**config.mk**
```make
export PLATFORM = asap7
export DESIGN_NAME = led_matrix_driver
export DESIGN_NICKNAME = d
export VERILOG_FILES = /design/src/rtl/led_matrix_driver.sv
export SDC_FILE = /design/constraint.sdc
export NUM_CORES = 1
export LEC_CHECK = 0
export BUFFER_PORTS_ARGS = -buffer_cell BUFx3_ASAP7_75t_R
export CAP_MARGIN = 30
export CORE_MARGIN = 0.75
export CORE_UTILIZATION = 54
export CORNER = BC
export DETAILED_ROUTE_END_ITERATION = 7
export PLACE_DENSITY = 0.78
export RECOVER_POWER = 100
export SLEW_MARGIN = 20
export SYNTH_ARGS = -nofsm -noshare
export SYNTH_HDL_FRONTEND = slang
export SYNTH_SLANG_ARGS = --single-unit
```
**constraint.sdc**
```tcl
# times in ps, capacitances in fF
create_clock -name clk -period 310 [get_ports clk]
set_clock_uncertainty 15 [all_clocks]
set_input_delay 62 -clock clk [delete_from_list [all_inputs] [get_ports clk]]
set_output_delay 62 -clock clk [all_outputs]
set_load 5 [all_outputs]
```
**src/rtl/led_matrix_driver.sv**
```systemverilog
// Row-scanned two-colour LED matrix driver with a double-buffered frame store.
// A shadow frame is promoted to the active buffer only in IDLE or at a frame boundary.
module led_matrix_driver #(
    parameter int ROWS  = 16,
    parameter int COLS  = 16,
    parameter int DWELL = 1024,
    parameter int BLANK = 8,
    localparam int RW   = (ROWS > 1) ? $clog2(ROWS) : 1
) (
    input  logic                 clk,
    input  logic                 reset,
    input  logic [ROWS*COLS-1:0] frame_red,
    input  logic [ROWS*COLS-1:0] frame_green,
    input  logic                 frame_valid,
    output logic                 frame_ready,
    output logic [ROWS-1:0]      row_en,
    output logic [COLS-1:0]      red_col,
    output logic [COLS-1:0]      green_col,
    output logic [RW-1:0]        row_idx,
    output logic                 frame_start
);
    localparam int MAXC = (DWELL > BLANK) ? DWELL : BLANK;
    localparam int CW   = $clog2(MAXC + 1);

    typedef enum logic [1:0] {ST_IDLE, ST_DRIVE, ST_BLANK} state_t;

    state_t                state_q, state_d;
    logic [RW-1:0]         row_q, row_d;
    logic [CW-1:0]         cnt_q, cnt_d;
    logic                  sfull_q, sfull_d;
    logic [ROWS*COLS-1:0]  sh_red_q, sh_red_d, sh_grn_q, sh_grn_d;
    logic [ROWS*COLS-1:0]  act_red_q, act_red_d, act_grn_q, act_grn_d;
    logic [ROWS-1:0]       row_en_q, row_en_d;
    logic [COLS-1:0]       red_col_q, red_col_d, green_col_q, green_col_d;
    logic                  frame_start_q, frame_start_d;
    logic                  accept, promote;

    always_comb begin
        state_d       = state_q;
        row_d         = row_q;
        cnt_d         = cnt_q;
        promote       = 1'b0;
        frame_start_d = 1'b0;
        case (state_q)
            ST_IDLE: begin
                if (sfull_q) begin
                    promote       = 1'b1;
                    state_d       = ST_DRIVE;
                    row_d         = '0;
                    cnt_d         = CW'(DWELL - 1);
                    frame_start_d = 1'b1;
                end
            end
            ST_DRIVE: begin
                if (cnt_q == '0) begin
                    state_d = ST_BLANK;
                    cnt_d   = CW'(BLANK - 1);
                end else begin
                    cnt_d = cnt_q - 1'b1;
                end
            end
            ST_BLANK: begin
                if (cnt_q == '0) begin
                    state_d = ST_DRIVE;
                    cnt_d   = CW'(DWELL - 1);
                    if (row_q == RW'(ROWS - 1)) begin
                        // frame boundary: the only place a new frame may take over mid-display
                        row_d         = '0;
                        frame_start_d = 1'b1;
                        promote       = sfull_q;
                    end else begin
                        row_d = row_q + 1'b1;
                    end
                end else begin
                    cnt_d = cnt_q - 1'b1;
                end
            end
            default: state_d = ST_IDLE;
        endcase

        // promote needs sfull_q and accept needs ~sfull_q, so they never overlap
        accept    = frame_valid & ~sfull_q;
        sfull_d   = (sfull_q & ~promote) | accept;
        sh_red_d  = accept  ? frame_red   : sh_red_q;
        sh_grn_d  = accept  ? frame_green : sh_grn_q;
        act_red_d = promote ? sh_red_q    : act_red_q;
        act_grn_d = promote ? sh_grn_q    : act_grn_q;

        // outputs are decoded from next state so the registered drive lines up with state_q
        row_en_d    = '0;
        red_col_d   = '0;
        green_col_d = '0;
        if (state_d == ST_DRIVE) begin
            for (int i = 0; i < ROWS; i++) row_en_d[i] = (row_d == RW'(i));
            red_col_d   = act_red_d[row_d*COLS +: COLS];
            green_col_d = act_grn_d[row_d*COLS +: COLS];
        end
    end

    always_ff @(posedge clk or negedge reset) begin
        if (!reset) begin
            state_q       <= ST_IDLE;
            row_q         <= '0;
            cnt_q         <= '0;
            sfull_q       <= 1'b0;
            sh_red_q      <= '0;
            sh_grn_q      <= '0;
            act_red_q     <= '0;
            act_grn_q     <= '0;
            row_en_q      <= '0;
            red_col_q     <= '0;
            green_col_q   <= '0;
            frame_start_q <= 1'b0;
        end else begin
            state_q       <= state_d;
            row_q         <= row_d;
            cnt_q         <= cnt_d;
            sfull_q       <= sfull_d;
            sh_red_q      <= sh_red_d;
            sh_grn_q      <= sh_grn_d;
            act_red_q     <= act_red_d;
            act_grn_q     <= act_grn_d;
            row_en_q      <= row_en_d;
            red_col_q     <= red_col_d;
            green_col_q   <= green_col_d;
            frame_start_q <= frame_start_d;
        end
    end

    assign frame_ready = ~sfull_q;
    assign row_en      = row_en_q;
    assign red_col     = red_col_q;
    assign green_col   = green_col_q;
    assign row_idx     = row_q;
    assign frame_start = frame_start_q;
endmodule
```
### Word level (Yosys, flattened, before mapping)

Index checks and enable logic that the tools add are counted.

* output and inout bits: 54
* logic and storage cells: 70
* flip-flop bits (word level): 1091
* bits of input ports: 515

* $add $sub $neg: 2
* equal/unequal tests: 20
* bitwise operators: 5
* muxes and demuxes: 24
* shift operators: 2
* reduce and logical (&&, ||, !) cells: 5

Operators by type and width (count)
* 2-to-1 mux 256 bit: 2
* indexed part select 256 x 9 -> 16 bit: 2
* 2-to-1 mux 16 bit: 3
* equality test 4 bit, second input constant: 9
* 2-to-1 mux 11 bit: 3
* case mux 11 bit (3 select lines): 1
* equality test 4 x 3 -> 1 bit, second input constant: 4
* 2-to-1 mux 4 bit: 3
* zero test 11 bit: 1
* subtractor 11 x 1 -> 11 bit, second input constant: 1
* equality test 4 x 2 -> 1 bit, second input constant: 2
* case mux 4 bit (2 select lines): 1
* 2-to-1 mux 2 bit: 3
* case mux 2 bit (3 select lines): 1
* 2-to-1 mux 1 bit: 5
* adder 4 x 1 -> 4 bit, second input constant: 1
* equality test 2 x 1 -> 1 bit, second input constant: 2
* equality test 4 x 1 -> 1 bit, second input constant: 1
* zero test 4 bit: 1
* case mux 1 bit (2 select lines): 2
* nonzero test 3 bit: 1
* AND 1 bit: 2
* equality test 2 bit, second input constant: 1
* zero test 2 bit: 1
* other kinds (4): 5

### Logic depth before layout (Yosys ltp)

Gate-level depths: netlist (run 1).

* depth after elaboration: 7
* gate-level depth with buffers: 12
* gate-level depth less buffers: 9

### Worst setup path before layout (run 1)

No wires, ideal clock.

* path type: flip-flop to flip-flop
* start: register cnt_q[1]
* end: register green_col_q[10], in the netlist green_col[10]
* arrival: 298.2 ps
* cell stages (with the launch flop): 12
* setup slack: -17.8 ps
* path buffers: 2
* setup time: 14.7 ps
* path through: DFFASRHQNx1 > AND4x1 > AND5x2 > AOI211x1 > AOI21x1 > INVx2 > OR3x1 > BUFx2 > BUFx2 > OAI22x1 > OR3x1 > OA21x2

* cells in the longest elaborated chain, start to end: 6
* elaborated cells on any way between the ends: 12
* those cells by class: eq/ne (1); shift (1); mux (9); reduce/logical (1)

RTL lines
* start: declaration: line 29 `logic [CW-1:0] cnt_q, cnt_d;`
* start signal: assignment: line 117 `cnt_q <= cnt_d;`
* zero test 11 bit (*): line 55, 63
* 2-to-1 mux 1 bit: line 63 `if (cnt_q == '0) begin`
* case mux 1 bit (2 select lines): line 44 `case (state_q)`
* 2-to-1 mux 256 bit: line 87 `act_grn_d = promote ? sh_grn_q : act_grn_q;`
* indexed part select 256 x 9 -> 16 bit: line 96 `green_col_d = act_grn_d[row_d*COLS +: COLS];`
* 2-to-1 mux 16 bit (*): line 93 `if (state_d == ST_DRIVE) begin`
* named net green_col_d[10]: line 34 `logic [COLS-1:0] red_col_q, red_col_d, green_col_q, green_col_d;`
* end signal: assignment: line 125 `green_col_q <= green_col_d;`
* end: declaration: line 34

Mark *: on every way through the listed nets, which the timed path passes. The rest lies on a longest branch.
A chain may end at the register's enable or synchronous reset.

### Worst setup path in the final report (run 1)

* start: register sfull_q
* end: register red_col_q[14], in the netlist red_col[14]

* cells in the longest elaborated chain, start to end: 6
* elaborated cells on any way between the ends: 12
* those cells by class: eq/ne (1); shift (1); mux (10)

RTL lines
* start: declaration: line 30 `logic sfull_q, sfull_d;`
* start signal: assignment: line 118 `sfull_q <= sfull_d;`
* 2-to-1 mux 1 bit: line 66 `if (row_q == RW'(ROWS - 1)) begin`
* 2-to-1 mux 1 bit: line 63
* case mux 1 bit (2 select lines) (*): line 44
* 2-to-1 mux 256 bit (*): line 86 `act_red_d = promote ? sh_red_q : act_red_q;`
* named net act_red_d[110]: line 32 `logic [ROWS*COLS-1:0] act_red_q, act_red_d, act_grn_q, act_grn_d;`
* indexed part select 256 x 9 -> 16 bit (*): line 95 `red_col_d = act_red_d[row_d*COLS +: COLS];`
* 2-to-1 mux 16 bit (*): line 93
* named net red_col_d[14]: line 34
* end signal: assignment: line 124 `red_col_q <= red_col_d;`
* end: declaration: line 34

Marks and branches as above.

==> impl_results.md, run 1 <==
- Final Hold Vio Count: 0
- Worst Reg2Reg Path Length in Cells: 8
- Slew at the pin closest to its max-slew limit: 458 ps
- Number of H-tree levels: 2
- Post-route clock period utilization: 106%
- Final Routed Wirelength: 21,600 um
- Buffer depth of the longest clock path: 3
- Overall track demand over capacity in global routing: roughly 16%
- Site row count: around 140
- Via count of the routed design: roughly 60k
- Min Hold Slack: 5.85 ps
- Boundary Pins: approximately 570
- Max_slew headroom: -43.2%
- Count of inserted antenna diode cells: 0
- Sink Count: 1,091
- Number of DRC markers after the initial detailed-route iteration: between 1.5k and 2k
- Count of TritonRoute iterations in the first routing pass: 5
- PnR worst setup slack: -17.1 ps
- Leakage Power: around 560 nW
- Post-synthesis instance total: 4,595
- Net count of the finished layout: 8,530
- Fraction of the yosys area taken by sequential cells: 54.9%
- Worst min-delay path category: input pin to flip-flop
- Psw: 4.73 mW
- Pin count of the biggest net entering global routing: 107
- Tot Pwr: 15.5 mW
- End-of-flow core utilization: 74.1%
- Average routed wire per standard cell: 2.57 um
- Number of vias per cell after detailed routing: ~7.3
- M3 Use GR: 34.8%
- Power density over the cells: about 15,000 nW/um2
- Post-Syn Area: between 700 and 800 um2
- Fraction of power spent switching nets: 30.5%
- End of the worst register-to-register path: red_col[14]
- Clock group share of total power: between 20 and 30%
- Sequential share of power: 45.1%
- First-pass GRT wire length: 31,600 um
- Total number of yosys warnings: 1
- Die outline width: 38.9 um
- Clk root buf: BUFx8_ASAP7_75t_R
- Number of global-route vias before repair: 54.7k
- Mean instance size in the synthesized netlist: 0.164 um2
- Register-to-Register Setup Slack: -17 ps
- Endpoint kind of the worst setup timing path: flip-flop
- Height of the chip: 38.9 um
- Fillers: 5,590
- Number of cells after detailed placement: about 6.7k
- Final weighted congestion of routability-driven global placement: roughly 0.6
- Setup repair after global routing missed its margin: true
- Remaining antenna violation count: 0
- Critical path startpoint: sfull_q
- Post-synthesis cell type count: 36
- Remaining routing DRC violations: 0
- Setup CP Type: flip-flop to flip-flop
- Core Region: 1390 um2
- Clock slew seen by the registers of the worst setup and hold paths: 18 ps
- Outcome: finished, violations left
- M2 Track Usage GR: 38.7%
- Most Crowded Layer GR: M2
- Post-synth ARST share: between 90% and 100%
- Required arrival time at the worst endpoint: approximately 360 ps
- Starting density of the core: 54.2%
- Sum of overflow across all layers after global routing: 0
- Count of non-filler cells in the finished layout: 8,405
- Largest fanout on the critical path: 62
- Final number of setup-violating endpoints: 36
- Area of the die: 1510 um2
- Logic pwr share: between 20% and 30%
- Final critical path time including I/O delays and setup: 327 ps
- Number of buffers created by CTS: 55
- Clock latency of the later-clocked register in the worst-skew pair: 86 ps
- Clock tree from TritonCTS: built
- Synthesized flop and latch total: 1,091
- Internal power consumption: 10.8 mW
- M4 demand-to-capacity share in global routing: 4.20%
- Maximum vdd drop: 11.6 mV
- Highest achievable clock rate: 3060 MHz
- Area growth from synthesis to final layout: 36.8%
- Max-slew violations: 107
- Max_cap viols: 1
- Post-DP HPWL: approximately 14,000 um
- I/O Buffers: approximately 570
- CP Launch Type: flip-flop
- Violated checks: capacitance limit, slew limit, setup timing
- Data arrival time of the critical path: 378 ps
- Worst R2R Start: sfull_q
- Share of post-route cells with drive strength above 1: 45.5%
- Prevailing post-synth register cell: DFFASRHQNx1_ASAP7_75t_R
- Destination of the critical timing path: red_col[14]
-- worst max-delay path, stage by stage, from the launching register on --
cell                     delay, ps
DFFASRHQNx1_ASAP7_75t_R         58
OR3x4_ASAP7_75t_R               42
BUFx6f_ASAP7_75t_R              18
AND2x4_ASAP7_75t_R              45
AOI22x1_ASAP7_75t_R             15
NAND2x1_ASAP7_75t_R             13
AOI21x1_ASAP7_75t_R             10
OR4x1_ASAP7_75t_R               14
OA21x2_ASAP7_75t_R              16
-- synthesized netlist by cell type (2+ instances only) --
cell	count	area, um2
BUFx4f_ASAP7_75t_R	3	0.350
OA21x2_ASAP7_75t_R	40	4.08
BUFx5_ASAP7_75t_R	2	0.233
OA211x2_ASAP7_75t_R	2	0.233
AND2x2_ASAP7_75t_R	596	52.1
INVx1_ASAP7_75t_R	63	2.76
DFFASRHQNx1_ASAP7_75t_R	1091	414
OR2x2_ASAP7_75t_R	198	17.3
AND3x1_ASAP7_75t_R	16	1.40
AND4x1_ASAP7_75t_R	15	1.53
AOI211x1_ASAP7_75t_R	5	0.875
AO21x1_ASAP7_75t_R	520	45.5
OR4x1_ASAP7_75t_R	33	3.37
BUFx4_ASAP7_75t_R	3	0.306
OAI21x1_ASAP7_75t_R	4	0.467
AO32x1_ASAP7_75t_R	2	0.233
BUFx3_ASAP7_75t_R	41	3.59
NAND2x1_ASAP7_75t_R	208	18.2
AOI21x1_ASAP7_75t_R	458	53.4
AOI22x1_ASAP7_75t_R	192	28.0
NAND3x1_ASAP7_75t_R	2	0.321
NOR2x1_ASAP7_75t_R	578	50.6
AO22x1_ASAP7_75t_R	64	8.40
OR3x1_ASAP7_75t_R	39	3.41
OAI22x1_ASAP7_75t_R	32	4.67
AND5x1_ASAP7_75t_R	3	0.350
OA31x2_ASAP7_75t_R	65	14.2
BUFx2_ASAP7_75t_R	312	22.7
-- power by group through the flow --
| stage | sequential (mW) | combinational [mW] | clock [mW] |
|---|---|---|---|
| 5_1_grt | 7.03 | 4.73 | 4.06 |
| 4_1_cts | 6.96 | 4.32 | 3.91 |
| 3_3_place_gp | 7.05 | 3.45 | 0 |
| 6_report | 7.00 | 4.57 | 3.94 |
| 3_5_place_dp | 7.06 | 3.49 | 0 |
| 2_1_floorplan | 6.84 | 2.63 | 0 |
-- worst min path at each step --
| stage | depth (start not counted) | startpoint | slack (ps) | endpoint |
|---|---|---|---|---|
| finish | 5 | frame_red[90] | 6 | sh_red_q[90] |
| global route | 4 | frame_green[252] | 0.04 | sh_grn_q[252] |
| CTS | 2 | frame_green[49] | -32 | sh_grn_q[49] |
| detailed placement | 1 | sh_grn_q[181] | 25 | act_grn_q[181] |
| global placement | 1 | sh_grn_q[88] | 25 | act_grn_q[88] |
| floorplan | 1 | sh_grn_q[145] | 24 | act_grn_q[145] |
-- timing repair --
action                     in CTS  in global routing
pin swaps                      19                 18
setup buffers                   7                  9
hold buffers                 1371                169
gates resized for setup        73                 57
cloned                          9                  4
setup endpoints to repair      32                 32
hold endpoints to repair      559                 57
-- sequential cells by signal (all words and copies together), names as in the netlist, 11 cells and up --
| signal | flops |
|---|---|
| act_grn_q | 256 |
| act_red_q | 256 |
| sh_grn_q | 256 |
| sh_red_q | 256 |
| green_col | 16 |
| red_col | 16 |
| row_en | 16 |
| cnt_q | 11 |
-- per-stage QoR --
step	setup WS, ps	cell area [um2]	TNS [ps]
CTS	-7.20	1020	-97.2
finish	-17.1	1030	-307
floorplan	-0.0659	802	-0.264
detailed placement	-6.69	886	-108
global route	-17.3	1030	-427
global placement	-3.74	886	-42.8
-- layer usage --
metal  up-vias  wire length, um
M7           -                0
M6           0                7
M5           6              648
M4         592             2980
M3        5899            11300
M2       33500             6720
M1       21100                -
-- area by class of cell --
class	instances	area, um2	share of cell area [%]
flip-flops and latches	1091	414	40.1
clock inverters	23	2.41	0.233
multi-input cells	3079	313	30.4
inverters	64	2.92	0.283
well taps	346	10.1	0.979
repair buffers	2633	220	21.3
clock buffers	78	21.5	2.09
tie cells	1091	47.7	4.63
-- layout by cell type (no fill, tap or decap), types with 5 or more instances in the layout --
master                   count
BUFx6f_ASAP7_75t_R          96
AOI21x1_ASAP7_75t_R        458
BUFx12f_ASAP7_75t_R         31
BUFx16f_ASAP7_75t_R         52
AOI211x1_ASAP7_75t_R         5
BUFx3_ASAP7_75t_R          910
AOI22x1_ASAP7_75t_R        192
INVx3_ASAP7_75t_R            9
AO22x2_ASAP7_75t_R           6
DFFASRHQNx1_ASAP7_75t_R   1091
AND2x2_ASAP7_75t_R         562
AND3x1_ASAP7_75t_R          16
BUFx12_ASAP7_75t_R          10
OR4x1_ASAP7_75t_R           33
AO21x1_ASAP7_75t_R         519
TIEHIx1_ASAP7_75t_R       1091
NAND2x2_ASAP7_75t_R          6
BUFx2_ASAP7_75t_R         1578
NOR2x1_ASAP7_75t_R         578
OR3x1_ASAP7_75t_R           37
OA31x2_ASAP7_75t_R          65
OR2x2_ASAP7_75t_R          198
NAND2x1_ASAP7_75t_R        203
INVx4_ASAP7_75t_R            8
INVx1_ASAP7_75t_R           60
OA21x2_ASAP7_75t_R          40
AND2x4_ASAP7_75t_R          33
BUFx8_ASAP7_75t_R           13
OAI22x1_ASAP7_75t_R         32
BUFx4f_ASAP7_75t_R          15
AO22x1_ASAP7_75t_R          58
AND4x1_ASAP7_75t_R          14
-- logic make-up after synthesis --
logic type | share of synthesized area (%)
AOI/OAI and AO/OA | 21.3
DFF | 54.9
buffers and inverters | 3.99
and+or+nand+nor | 19.8
other | 0.00581
xor gates and xnor gates | 0.0213
Note: power is estimated with default switching activity, not from simulation.
==> inputs of run 2 (changes only) <==
Settings changed: CORE_UTILIZATION 54 to 55, CTS_BUF_LIST from default to BUFx8_ASAP7_75t_R, PLACE_DENSITY 0.78 to 0.8.
==> run 2 against run 1 <==
Against the previous run: flip-flop and latch count stayed put; largest power group unchanged; sequential power hardly changed; combinational power is 2% lower; the flow finishes with violations (setup timing); critical path type unchanged; non-clock buffer count down 49; sequential share of layout area fell by 0.052 points; register-to-register slack improved by 2 ps.
==> impl_results.md, run 2 (synthesis results as in run 1) <==
- Final critical path time including I/O delays and setup: 325 ps (-1.72 ps)
- Power density over the cells: 15,500 nW/um2 (+2.8%)
- Worst min-delay path category: input pin to flip-flop
- Ordered cell list for the critical path: BUFx3 > BUFx3 > BUFx3 > AND2x6 > BUFx24 > NOR2x1 > AO21x1 > BUFx2
- Wire length on M2: 6650 um (-1.1%)
- Setup repair after global routing missed its margin: true
- Sum of overflow across all layers after global routing: 0 (unchanged)
- Sink Count: 1,091 (unchanged)
- Setup CP Type: flip-flop to flip-flop
- Via count of the routed design: 62.4k (+2.1%)
- Final Hold Vio Count: 0 (unchanged)
- Buffers plus inverters on the worst setup path: 5 (+4)
- Longest individual stage delay on the worst path: 53 ps (-5 ps)
- Required arrival time at the worst endpoint: 359 ps (-2 ps)
- Leakage Power: 556 nW (-0.76%)
- Count of inserted antenna diode cells: 0 (unchanged)
- Site row count: 136 (-1.4%)
- Post-route clock period utilization: 105% (-0.56 points)
- Starting density of the core: 55.5% (+1.3 points)
- Die outline width: 38.5 um (-0.88%)
- Violated checks: setup timing
- Tot Pwr: 16.0 mW (+2.9%)
- Clock latency of the later-clocked register in the worst-skew pair: 83 ps (-3 ps)
- Number of H-tree levels: 3 (+1)
- Pin count of the biggest net entering global routing: 118 (+10%)
- M3 Wirelength: 11,800 um (+4.3%)
- CP Launch Type: flip-flop
- Final Routed Wirelength: 22,700 um (+5.0%)
- Number of vias per cell after detailed routing: 7.36 (+1.3%)
- Max_slew headroom: 12.9% (+56 points)
- Count of TritonRoute iterations in the first routing pass: 6 (+1)
- Number of global-route vias before repair: 56.0k (+2.4%)
- Highest achievable clock rate: 3070 MHz (+0.53%)
- Clock tree from TritonCTS: built
- Post-DP HPWL: 14,000 um (+0.77%)
- Min Hold Slack: 6.03 ps (+0.180 ps)
- Remaining antenna violation count: 0 (unchanged)
- Largest delay contributor family on the critical path: buffers and inverters
- Max_cap viols: 0 (-1)
- Most frequent cell on the critical path: BUFx3_ASAP7_75t_R
- Number of buffers created by CTS: 121 (+120%)
- PnR worst setup slack: -15.4 ps (+1.72 ps)
- Data arrival time of the critical path: 374 ps (-4 ps)
- Final number of setup-violating endpoints: 60 (+67%)
- Overall track demand over capacity in global routing: 17.4% (+0.92 points)
- Commonest non-fill, non-tap cells in the layout: BUFx2_ASAP7_75t_R (1,568), DFFASRHQNx1_ASAP7_75t_R (1,091), TIEHIx1_ASAP7_75t_R (1,091)
- I/O Buffers: 568 (unchanged)
- Boundary Pins: 569 (unchanged)
- Area of the die: 1480 um2 (-1.7%)
- M4 wirelength from detailed routing: 3520 um (+18%)
- Area growth from synthesis to final layout: 37.0%
- Final weighted congestion of routability-driven global placement: 0.617 (+2.8%)
- Buffer depth of the longest clock path: 3 (unchanged)
- Outcome: finished, violations left
- Maximum vdd drop: 10.2 mV (-12%)
- End-of-flow core utilization: 76.0% (+1.8 points)
- First-pass GRT wire length: 32,400 um (+2.6%)
- Average routed wire per standard cell: 2.68 um (+4.1%)
- Number of DRC markers after the initial detailed-route iteration: 1,727 (-3.6%)
- Core Region: 1360 um2 (-2.3%)
- Slew at the pin closest to its max-slew limit: 279 ps (-180 ps)
- Clk root buf: BUFx8_ASAP7_75t_R
- Clock slew seen by the registers of the worst setup and hold paths: 13 ps (-5 ps)
- Most frequent standard cell in the layout excluding fill and tap cells: BUFx2_ASAP7_75t_R
- Fillers: 5,261 (-5.9%)
- Endpoint kind of the worst setup timing path: flip-flop
- Max-slew violations: 0 (-100%)
- Remaining routing DRC violations: 0 (unchanged)
- Net count of the finished layout: 8,546 (+0.19%)
- Largest fanout on the critical path: 117 (+89%)
- Height of the chip: 38.5 um (-0.88%)
- Share of post-route cells with drive strength above 1: 45.5% (about the same)
- Slowest library cell on the worst path: DFFASRHQNx1_ASAP7_75t_R
## run 2: power breakdown
group / switching [mW] / leakage (nW) / internal (mW)
logic: 1.91 / 401 / 2.58
registers: 0.928 / 128 / 6.10
clock network: 2.02 / 26.6 / 2.42
## run 2: layout make-up
cell class | instances | area (um2) | share of cell area (%)
multi-input combinational | 3078 | 311 | 30.1
clock buffer | 163 | 28.5 | 2.76
tap | 341 | 9.94 | 0.963
tie | 1091 | 47.7 | 4.62
clock inverter | 64 | 3.50 | 0.339
sequential | 1091 | 414 | 40.1
timing repair buffer | 2584 | 215 | 20.8
inverter | 64 | 2.89 | 0.280
## run 2: worst min-delay path: cells and delay by family
family	cells	cell delay (ps)
buffers and inverters	3	35
AOI/OAI and AO/OA	1	16
## run 2: metrics by stage
stage / setup WS, ps / cell area [um2] / std cells / TNS, ps
CTS: -4.73 / 1020 / 8314 / -62.3
global route: -13.9 / 1030 / 8476 / -329
detailed placement: -7.86 / 882 / 6689 / -44.6
finish: -15.4 / 1030 / 8476 / -318
floorplan: -0.0659 / 802 / 5685 / -0.264
global placement: -3.91 / 882 / 6689 / -14.5
## run 2: path summary, 6_finish.rpt
| check | depth (start not counted) | end | slack, ps | start |
|---|---|---|---|---|
| max | 8 | sh_red_q[138] | -15 | sfull_q |
| min | 4 | sh_red_q[8] | 6 | frame_red[8] |
| max reg2reg | 8 | sh_red_q[138] | -15 | sfull_q |
| min reg2reg | 1 | act_grn_q[115] | 20 | sh_grn_q[115] |
| max in group asynchronous | 3 | sh_grn_q[66] | 100 | reset |
| min in group asynchronous | 3 | sh_red_q[35] | 55 | reset |
## run 2: layer usage
metal,up-vias,global-route usage [%],part of all wire (%)
M7,-,0,0.0088
M6,4,0,0.0044
M5,8,3.55,3.4
M4,700,5.98,16
M3,6749,36.7,52
M2,33800,39.3,29
M1,21200,-,-
## run 2: what timing repair did
action | 4_1_cts | 5_1_grt
setup buffers | 8 | 20
setup endpoints to repair | 32 | 32
hold buffers | 1388 | 142
resized for setup | 49 | 34
hold endpoints to repair | 545 | 51
gates cloned | 2 | 3
pin swaps | 8 | 65
==> inputs of run 3 (changes only) <==
Settings changed: CORE_ASPECT_RATIO from default to 1.1.
==> run 3 against run 2 <==
Against the previous run: the run ends with slew limit, setup timing unresolved; sequential power barely moved; clock power fell by 7.9%; non-clock buffer count fell by 3; wire length rose by 1.6%; final cell count fell by 0.14%; first-iteration DRC count rose by 16%; core utilization fell by 0.75 points; die area barely moved; setup slack got worse by 4.1 ps; critical endpoint is now green_col[9]; largest cell class unchanged.
==> impl_results.md, run 3 (synthesis results as in run 1) <==
- Most frequent cell on the critical path: BUFx3_ASAP7_75t_R
- Post-DP HPWL: 13,800 um (-1.0%)
- Post-route clock period utilization: 106% (+1.3 points)
- Endpoint kind of the worst setup timing path: flip-flop
- Slowest library cell on the worst path: DFFASRHQNx1_ASAP7_75t_R
- Largest fanout on the critical path: 6 (-95%)
- I/O Buffers: 568 (unchanged)
- Clock latency of the later-clocked register in the worst-skew pair: 81 ps (-3 ps)
- Number of cells after detailed placement: 6,749 (+0.90%)
- Sink Count: 1,091 (unchanged)
- Count of inserted antenna diode cells: 0 (unchanged)
- Setup CP Type: flip-flop to flip-flop
- Outcome: finished, violations left
- Maximum vdd drop: 7.17 mV (-30%)
- Most frequent standard cell in the layout excluding fill and tap cells: BUFx2_ASAP7_75t_R
- Final Routed Wirelength: 23,100 um (+1.6%)
- Min Hold Slack: 5.02 ps (-1.01 ps)
- Area of the die: 1480 um2 (about the same)
- Largest delay contributor family on the critical path: simple AND/OR/NAND/NOR gates
- Number of H-tree levels: 3 (unchanged)
- Max_slew headroom: -13.4% (-26 points)
- Max_cap viols: 0 (unchanged)
- Average routed wire per standard cell: 2.73 um (+1.8%)
- Commonest non-fill, non-tap cells in the layout: BUFx2_ASAP7_75t_R (1,621), DFFASRHQNx1_ASAP7_75t_R (1,091), TIEHIx1_ASAP7_75t_R (1,091)
- Cell area after placement: 887 um2 (+0.59%)
- Die outline width: 36.8 um (-4.5%)
- Site row count: 143 (+5.1%)
- Post-placement setup slack: -20.7 ps (-12.9 ps)
- Tot Pwr: 15.6 mW (-2.1%)
- End-of-flow core utilization: 75.2% (-0.75 points)
- Wire length on M2: 6750 um (+1.6%)
- Longest individual stage delay on the worst path: 45 ps (-8 ps)
- Leakage Power: 546 nW (-1.9%)
- Share of post-route cells with drive strength above 1: 45.1% (-0.38 points)
- Power density over the cells: 15,200 nW/um2 (-1.4%)
- Total Negative Setup Slacks: -488 ps (-170 ps)
- Core Region: 1360 um2 (+0.24%)
- Final number of setup-violating endpoints: 46 (-23%)
- Boundary Pins: 569 (unchanged)
- Required arrival time at the worst endpoint: 356 ps (-3 ps)
- Data arrival time of the critical path: 376 ps (about the same)
- Net count of the finished layout: 8,541 (-0.059%)
- Clk root buf: BUFx8_ASAP7_75t_R
- Overall track demand over capacity in global routing: 17.7% (+0.32 points)
- Clock tree from TritonCTS: built
- Count of TritonRoute iterations in the first routing pass: 5 (-1)
- Final Hold Vio Count: 0 (unchanged)
- Number of buffers created by CTS: 119 (-1.7%)
- Count of non-filler cells in the finished layout: 8,464 (-0.14%)
- Final critical path time including I/O delays and setup: 330 ps (+4.13 ps)
- Slew at the pin closest to its max-slew limit: 363 ps (+83.9 ps)
- Buffer depth of the longest clock path: 3 (unchanged)
- Remaining antenna violation count: 0 (unchanged)
- Number of global-route vias before repair: 55.7k (-0.52%)
- Number of DRC markers after the initial detailed-route iteration: 1,997 (+16%)
- Remaining routing DRC violations: 0 (unchanged)
- PnR worst setup slack: -19.5 ps (-4.13 ps)
- Number of vias per cell after detailed routing: 7.45 (+1.1%)
- CP Launch Type: flip-flop
- Final weighted congestion of routability-driven global placement: 0.611 (-1.1%)
- First-pass GRT wire length: 33,000 um (+1.7%)
- Post-route cell area: 1020 um2 (-0.75%)
- Fillers: 5,305 (+0.84%)
- Ordered cell list for the critical path: BUFx3 > AND4x1 > BUFx3 > NAND2x2 > OR3x4 > BUFx12f > BUFx6f > AOI22x1 > NAND2x1 > AOI21x1 > OR3x1 > OA21x2
- Clock slew seen by the registers of the worst setup and hold paths: 15 ps (+2 ps)
- M4 wirelength from detailed routing: 4160 um (+18%)
- Sum of overflow across all layers after global routing: 0 (unchanged)
- Pin count of the biggest net entering global routing: 90 (-24%)
- M3 Wirelength: 11,500 um (-2.3%)
- Area growth from synthesis to final layout: 36.0%
- Highest achievable clock rate: 3030 MHz (-1.3%)
- Worst min-delay path category: input pin to flip-flop
- Starting density of the core: 55.3% (-0.13 points)
- Via count of the routed design: 63.0k (+1.0%)
- Buffers plus inverters on the worst setup path: 4 (-1)
- Height of the chip: 40.3 um (+4.7%)
- Violated checks: slew limit, setup timing
- Setup repair after global routing missed its margin: true
- Max-slew violations: 48 (+48)
-- run 3: layout make-up --
type	count	area (um2)	area share, %
well taps	358	10.4	1.02
tie cells	1091	47.7	4.66
flip-flops and latches	1091	414	40.4
clock inverters	56	2.67	0.260
inverters	64	2.84	0.278
multi-input cells	3078	310	30.3
repair buffers	2581	211	20.6
clock buffers	145	25.4	2.48
-- run 3: path summary, 6_finish.rpt --
kind,slack (ps),end,start,depth (start not counted)
worst min-delay path,5,sh_grn_q[107],frame_green[107],4
max in group asynchronous,35,act_red_q[95],reset,4
worst max register to register,-20,green_col[9],cnt_q[4],12
worst min register to register,23,act_grn_q[250],sh_grn_q[250],1
min in group asynchronous,55,sh_grn_q[26],reset,3
worst max-delay path,-20,green_col[9],cnt_q[4],12
-- run 3: repair_timing --
item,4_1_cts,5_1_grt
hold buffers,1393,109
gates cloned,2,1
endpoints found under the setup margin,32,32
pin swaps,10,25
hold endpoints to repair,561,49
gates resized for setup,35,19
setup buffers,8,3
-- run 3: worst reg2reg max path: stages, from the launching register on --
cell,delay (ps)
DFFASRHQNx1_ASAP7_75t_R,45
BUFx3_ASAP7_75t_R,17
AND4x1_ASAP7_75t_R,27
BUFx3_ASAP7_75t_R,17
NAND2x2_ASAP7_75t_R,9
OR3x4_ASAP7_75t_R,42
BUFx12f_ASAP7_75t_R,34
BUFx6f_ASAP7_75t_R,30
AOI22x1_ASAP7_75t_R,15
NAND2x1_ASAP7_75t_R,11
AOI21x1_ASAP7_75t_R,9
OR3x1_ASAP7_75t_R,20
OA21x2_ASAP7_75t_R,23
-- run 3: routing by layer --
metal	track usage (%)	part of all wire (%)	vias up
M7	0	0	-
M1	-	-	21100
M2	41.2	29	33700
M4	7.15	18	691
M5	3.14	2.9	8
M3	36.0	50	7472
M6	0	0.0087	0
-- run 3: where the power goes --
group / internal, mW / switching [mW]
clock: 2.14 / 1.95
sequential: 6.10 / 0.939
combinational: 2.58 / 1.91
